<file path="config.mk">
export PLATFORM = asap7
export DESIGN_NAME = data_mem_responder_flat
export DESIGN_NICKNAME = d
export VERILOG_FILES = /design/src/rtl/data_mem_responder_if.sv /design/src/rtl/data_mem_responder.sv /design/src/flat_wrapper.sv
export SDC_FILE = /design/constraint.sdc
export NUM_CORES = 2
export LEC_CHECK = 0
export ABC_AREA = 1
export BUFFER_PORTS_ARGS = -buffer_cell BUFx2_ASAP7_75t_R
export CORE_MARGIN = 1
export CORE_UTILIZATION = 25
export CORNER = TC
export DETAILED_ROUTE_END_ITERATION = 6
export HOLD_SLACK_MARGIN = 10.0
export PLACE_DENSITY = 0.49
export REMOVE_ABC_BUFFERS = 1
export SLEW_MARGIN = 10
export SYNTH_ARGS = -nofsm -noshare
export SYNTH_HDL_FRONTEND = slang
export SYNTH_SLANG_ARGS = --single-unit
</file>
<file path="constraint.sdc">
# times in ps, capacitances in fF
create_clock -name clk -period 580 [get_ports clk]
set_clock_uncertainty 20 [all_clocks]
set_input_delay 174 -clock clk [delete_from_list [all_inputs] [get_ports clk]]
set_output_delay 174 -clock clk [all_outputs]
set_load 5 [all_outputs]
</file>
<file path="src/rtl/data_mem_responder_if.sv">
// Load/store request/response bundle between the datapath and the data-memory responder.
interface data_mem_responder_if;
  logic        en;
  logic        rw;
  logic [15:0] addr;
  logic [15:0] A;
  logic [15:0] Q;
  logic        ack;
  logic        err;
  logic        busy;

  modport master (
    output en, rw, addr, A,
    input  Q, ack, err, busy
  );

  modport slave (
    input  en, rw, addr, A,
    output Q, ack, err, busy
  );
endinterface

</file>
<file path="src/rtl/data_mem_responder.sv">
// Data-memory responder: captures a level-held request, waits LATENCY cycles,
// performs the access and pulses ack for one cycle with read data and an error flag.
module data_mem_responder #(
  parameter int unsigned ADDR_BITS = 8,
  parameter int unsigned DEPTH     = 256,
  parameter int unsigned LATENCY   = 2
) (
  input logic                 clk,
  input logic                 reset,
  data_mem_responder_if.slave bus
);

  typedef enum logic [1:0] {StIdle, StWait, StAck} state_e;

  state_e      state_q, state_d;
  logic [3:0]  cnt_q, cnt_d;
  logic [15:0] addr_q;
  logic        rw_q;
  logic [15:0] wdata_q;
  logic [15:0] rdata_q;
  logic        err_q;
  logic        capture;
  logic        access;
  logic        in_range;

  logic [15:0] mem [DEPTH];

  assign in_range = 32'(addr_q) < DEPTH;

  always_comb begin
    state_d = state_q;
    cnt_d   = cnt_q;
    capture = 1'b0;
    access  = 1'b0;
    unique case (state_q)
      StIdle: begin
        if (bus.en) begin
          state_d = StWait;
          cnt_d   = 4'(LATENCY - 1);
          capture = 1'b1;
        end
      end
      StWait: begin
        if (cnt_q != 4'd0) begin
          cnt_d = cnt_q - 4'd1;
        end else begin
          access  = 1'b1;
          state_d = StAck;
        end
      end
      StAck:   state_d = StIdle;
      default: state_d = StIdle;
    endcase
  end

  always_ff @(posedge clk) begin
    if (reset) begin
      state_q <= StIdle;
      cnt_q   <= 4'd0;
      rdata_q <= 16'h0000;
      err_q   <= 1'b0;
    end else begin
      state_q <= state_d;
      cnt_q   <= cnt_d;
      if (capture) begin
        addr_q  <= bus.addr;
        rw_q    <= bus.rw;
        wdata_q <= bus.A;
      end
      if (access) begin
        err_q <= ~in_range;
        if (!rw_q) begin
          rdata_q <= in_range ? mem[addr_q[ADDR_BITS-1:0]] : 16'h0000;
        end
      end else if (state_q == StAck) begin
        err_q <= 1'b0;
      end
    end
  end

  // Storage is never reset; a write aborted by reset is dropped here too.
  always_ff @(posedge clk) begin
    if (!reset && access && rw_q && in_range) begin
      mem[addr_q[ADDR_BITS-1:0]] <= wdata_q;
    end
  end

  assign bus.Q    = rdata_q;
  assign bus.err  = err_q;
  assign bus.ack  = (state_q == StAck);
  assign bus.busy = (state_q != StIdle);

endmodule

</file>
<file path="src/flat_wrapper.sv">
// flat-port wrapper written by rule: the top's interface ports become plain ports
module data_mem_responder_flat 
#(
  parameter int unsigned ADDR_BITS = 8,
  parameter int unsigned DEPTH     = 256,
  parameter int unsigned LATENCY   = 2
)
  (clk, reset, bus_en, bus_rw, bus_addr, bus_A, bus_Q, bus_ack, bus_err, bus_busy);
  data_mem_responder_if bus_i ();
  input logic clk;
  input logic reset;
  input wire logic [$bits(bus_i.en)-1:0] bus_en;
  input wire logic [$bits(bus_i.rw)-1:0] bus_rw;
  input wire logic [$bits(bus_i.addr)-1:0] bus_addr;
  input wire logic [$bits(bus_i.A)-1:0] bus_A;
  output wire logic [$bits(bus_i.Q)-1:0] bus_Q;
  output wire logic [$bits(bus_i.ack)-1:0] bus_ack;
  output wire logic [$bits(bus_i.err)-1:0] bus_err;
  output wire logic [$bits(bus_i.busy)-1:0] bus_busy;
  assign bus_i.en = bus_en;
  assign bus_i.rw = bus_rw;
  assign bus_i.addr = bus_addr;
  assign bus_i.A = bus_A;
  assign bus_Q = bus_i.Q;
  assign bus_ack = bus_i.ack;
  assign bus_err = bus_i.err;
  assign bus_busy = bus_i.busy;
  data_mem_responder #(.ADDR_BITS(ADDR_BITS), .DEPTH(DEPTH), .LATENCY(LATENCY)) u_core (.clk(clk), .reset(reset), .bus(bus_i));
endmodule
</file>
# After elaboration in Yosys (flattened, before gate mapping)
# Memories as Yosys holds them, arrays and structs flattened. A register that Yosys moved wholly into a read port is not among the register bits.
# Cells that the tools add are included.
# classes
n_addsub	1
mul	0
div	0
n_lt_le_gt_ge	1
eq_ne	5
shifts	0
muxes	16
n_bitwise	3
n_reduce_logical	13
# op_table
operator	count
$lt A16 B9 Y1 const B	1
$mux W16	1
$mux W1	8
$mux W4	2
$mux W8	1
$pmux W4 S2	1
$reduce_and A2 Y1	3
$reduce_bool A2 Y1	3
$mux W2	2
$ne A2 B2 Y1 const B	2
$pmux W2 S2	1
$reduce_bool A4 Y1	1
$sub A4 B1 Y4 const B	1
$logic_and A1 B1 Y1	3
$not A1 Y1	3
$reduce_and A3 Y1	1
$eq A2 B1 Y1 const B	1
$eq A2 B2 Y1 const B	1
$logic_not A2 Y1	1
$ne A2 B1 Y1 const B	1
$logic_not A1 Y1	1
# word_totals
register_bits	56
latch_bits	0
mem_bits_rw	4096
mem_bits_ro	0
inputBits	36
out_inout_bits	19
word_cells	47
n_memories	1
# mem_list
name	words	width	rd	rd_ports_with_merged_regs	write_ports	line_no	source
u_core.mem	256	16	1	1	1	data_mem_responder.sv:26	logic [15:0] mem [DEPTH];

# Longest topological paths before layout
# logic_depth
word_depth	8
depth_mapped	15
mapped_depth_nobuf	12

# Worst setup path before layout
# No wires, ideal clock.
# synth_timing
path_kind	input -> register
startpoint	in reset
endpoint	mem u_core.mem[136][10]
setup_time_ps	20.0
arrival_ps	398.8
required_time_ps	540.0
setup_slack_ps	141.2
stages	8
path_buffers	3
path_cell_list	INVx1 > AND5x2 > BUFx12f > NAND2x2 > BUFx12f > NOR2x2 > BUFx2 > AO21x1
# synth_via
elab_chain_len	6
# synth_lines
element	line_no	source
start, declared	flat_wrapper.sv:11	input logic reset;
$logic_not A1 Y1	data_mem_responder.sv:83	if (!reset && access && rw_q && in_range) begin
$logic_and A1 B1 Y1 (3 in a row)	data_mem_responder.sv:83	
$mux W1	data_mem_responder.sv:83	
$mux W1 (implied by the code)	data_mem_responder.sv:84	mem[addr_q[ADDR_BITS-1:0]] <= wdata_q;
end, declared	data_mem_responder.sv:26	
# Every way passes these cells.

==> impl_metrics.csv <==
group,metric,value,unit
pwr,combPwrFrac,27.3,%
pwr,power_density,7640,nW/µm²
routing,num_vias,194011,
synth,synthCells,22332,
clock_network,cts_buffers,239,
critical_path,critPathMaxFanout,44,
cells_and_area,num_antenna_cells,0,
place,placement.io_buffers,54,
pwr,seq_power_share,36.8,%
timing,setup_viol,1,
cells_and_area,fin_nets,21597,
worst_hold_path,hold_end,"u_core.bus.err",
pwr,swShare,32.4,%
pwr,power,23200,µW
clock_network,ctsHtreeMaxLevel,4,
pwr,power.switching,7510,µW
clock_network,clockBufferDepth,4,
routing,drcViolationCount,0,
timing,period_share,100,%
synth,synthDistinctLibCells,31,
cells_and_area,final_common_cell,"AO21x1",
synth,yosysTopAreaCell,"DFFHQNx1",
synth,synth_simple_gate_area_share,18.4,%
status,violations,"setup timing",
timing,slew_viol_final,0,
place,hpwl,52400,µm
routing,via_per_inst,8.31,
cells_and_area,area_growth,4.80,%
pwr,vdd_drop_max,4.41,mV
grt,grt-ovfl-total,0,
synth,ys.warnings.count,1,
grt,first_global_vias,165225,
routing,wirelength,83100,µm
cells_and_area,final_core_util,26.3,%
floorplanning,chipHeight,110,µm
floorplanning,std_cell_rows,398,
pwr,clock_power_share,35.9,%
timing,worst_slack,-0.154,ps
timing,worst_slew_pin_slew,298,ps
routing,postRouteAntennaNets,0,
pwr,cellLeakagePower,2.81,µW
clock_network,clkSinkCount,4160,
routing,first_pass_iters,7,
floorplanning,core-area,11600,µm²
clock_network,clock_latency,159,ps
synth,syn-cell-area,2900,µm²
critical_path,worst-endpoint-arrival,691,ps
timing,fin_crit,580,ps
critical_path,endpoint_kind,"flop",
grt,grt_pass1_wl,115000,µm
synth,ys_seq_area_share,41.9,%
floorplanning,start_util,25.1,%
clock_network,clkTransAtPathRegs,17,ps
critical_path,crit_type,"flop to flop",
critical_path,startpoint_type,"flop",
synth,synth_comb_area_leader,"compound AO/OA/AOI/OAI gates",
routing,post_drt_wl_per_cell,3.56,µm
pwr,internal_power,15700,µW
timing,hold_violations,0,
floorplanning,ioPinCount,55,
synth,synth.area.top_cells,"DFFHQNx1 42%, AO21x1 17%, NOR2x1 14%",
timing,maxSlewHeadroom,6.82,%
status,status,"finished with violations",
worst_hold_path,worstHoldPathType,"flop to flop",
critical_path,reg2reg_depth,14,
synth,synth_compound_gate_area_share,32.4,%
cells_and_area,final_cell_mix,"5569 x AO21x1, 4699 x NOR2x1, 4152 x DFFHQNx1",
floorplanning,die-width,110,µm
place,gp_congestion,0.568,
synth,yosysTopAreaCellShare,41.9,%
critical_path,rr_endpoint,"u_core.bus.Q[2]",
worst_hold_path,min_path_cells,2,
grt,grt_max_degree,86,
synth,synthAdderAreaFrac,0,%
timing,hold_slack,48.9,ps
synth,synth.avg_cell_area,0.130,µm²
synth,synth_xor_area_share,0,%
worst_hold_path,worstHoldStart,"u_core.bus.err",
clock_network,cts_root_buffer,"BUFx24",
synth,ys_seq_elements,4160,
critical_path,crit_required,691,ps
critical_path,r2r_slack,-0.2,ps
flow_run,maxCapViolCount,0,
routing,first_iter_violations,3878,
grt,grt.total_usage,7.91,%
clock_network,cts_tree,"done",
timing,max_freq,1720,MHz
floorplanning,die_area,12000,µm²
cells_and_area,layout-drive-gt1-share,14.0,%
==> cell type report <==
class                           count  area [µm²]
Clock buffer                      389         132
Timing Repair inverter              2       0.204
Multi-Input combinational cell  15468        1470
Fill cell                       48650        8520
Tap cell                         1596        46.5
Timing Repair Buffer             1177         141
Sequential cell                  4160        1210
Inverter                          513        24.1
Clock inverter                     50        6.44
==> repair_timing <==
item | 4_1_cts | 5_1_grt
pin swaps | 1 | 34
setup buffers | 3 | 45
resized for setup | 6 | 39
hold buffers | 52 | 0
endpoints found under the hold margin | 27 | 0
gates cloned | 2 | 8
endpoints found under the setup margin | 2 | 16
==> flip-flops by register name, summed over array words and instances, names as in the netlist, named ones only <==
name and cells:
u_core.wdata_q 16, u_core.rw_q 1, u_core.addr_q 16, u_core.cnt_q 4, u_core.bus.err 1, u_core.bus.Q 16, u_core.state_q 2, u_core.mem 4096
==> power groups by stage <==
| stage | Combinational [µW] | Clock [µW] | Sequential (µW) |
|---|---|---|---|
| 6_report | 6320 | 8330 | 8530 |
| 2_1_floorplan | 4890 | 0 | 9020 |
| 3_5_place_dp | 6240 | 0 | 8820 |
| 3_3_place_gp | 6240 | 0 | 8820 |
| 5_1_grt | 6610 | 8650 | 8510 |
| 4_1_cts | 6260 | 8390 | 8550 |
==> cells in the mapped netlist (all sizes together) <==
cell type and instances:
OA22 23, AND2 288, AO21 5569, AND4 4, NAND2 506, OR3 14
INV 513, AND3 49, OA21 630, AOI211 26, OR4 3, AOI21 1812
AND5 2, NOR2 4829, OR2 291, OAI21 1349, BUF 2191, DFFHQN 4160
NAND3 5, OAI22 68
==> logic make-up (layout without fill, tap and decap cells) <==
family | after synthesis | count (layout)
buffers and inverters | 2704 | 2131
AOI/OAI and AO/OA | 9477 | 9477
and+or+nand+nor | 5991 | 5991
DFF | 4160 | 4160
==> layer usage <==
metal	share of wire [%]	routed length, µm	up-vias	track usage, %
M7	0	0	-	0
M6	0	0	0	0
M5	1.5	1260	0	0.817
M4	7.1	5910	612	1.46
M3	48	39500	8467	16.0
M2	44	36400	112304	20.1
M1	-	-	72628	-
==> metrics by stage <==
step	std cells	TNS, ps	setup WS, ps	area, µm²
4_1_cts	23297	0	4.19	3020
3_5_place_dp	22801	-17.8	-3.39	2880
5_1_grt	23355	-6.41	-2.16	3030
6_report	23355	-0.154	-0.154	3030
2_1_floorplan	20141	-1243610	-38160	2710
3_3_place_gp	22800	-64.3	-15.0	2880
==> critical path, cell delays in order (launching register included) <==
cell      delay (ps)
DFFHQNx3          82
BUFx24            36
BUFx12f           30
BUFx12f           31
BUFx10            26
AND2x2            47
OAI22x1           15
AOI21x1           13
NAND2x1           19
AOI21x1           14
AOI21x1           25
AOI21x1           36
NAND2x1           46
NAND2x1           17
AOI21x1           13
==> how the worst max path moves through the flow <==
stage | slack [ps] | cells past startpoint | to
after global routing | -2 | 14 | u_core.bus.Q[6]
after global placement | -15 | 12 | u_core.bus.Q[10]
after detailed placement | -3 | 10 | u_core.mem[232][4]
after CTS | 4 | 13 | u_core.bus.Q[10]
after floorplan | -38160 | 11 | u_core.bus.Q[13]
final | -0.2 | 14 | u_core.bus.Q[2]
No activity file was read; power rests on OpenSTA's default activity.
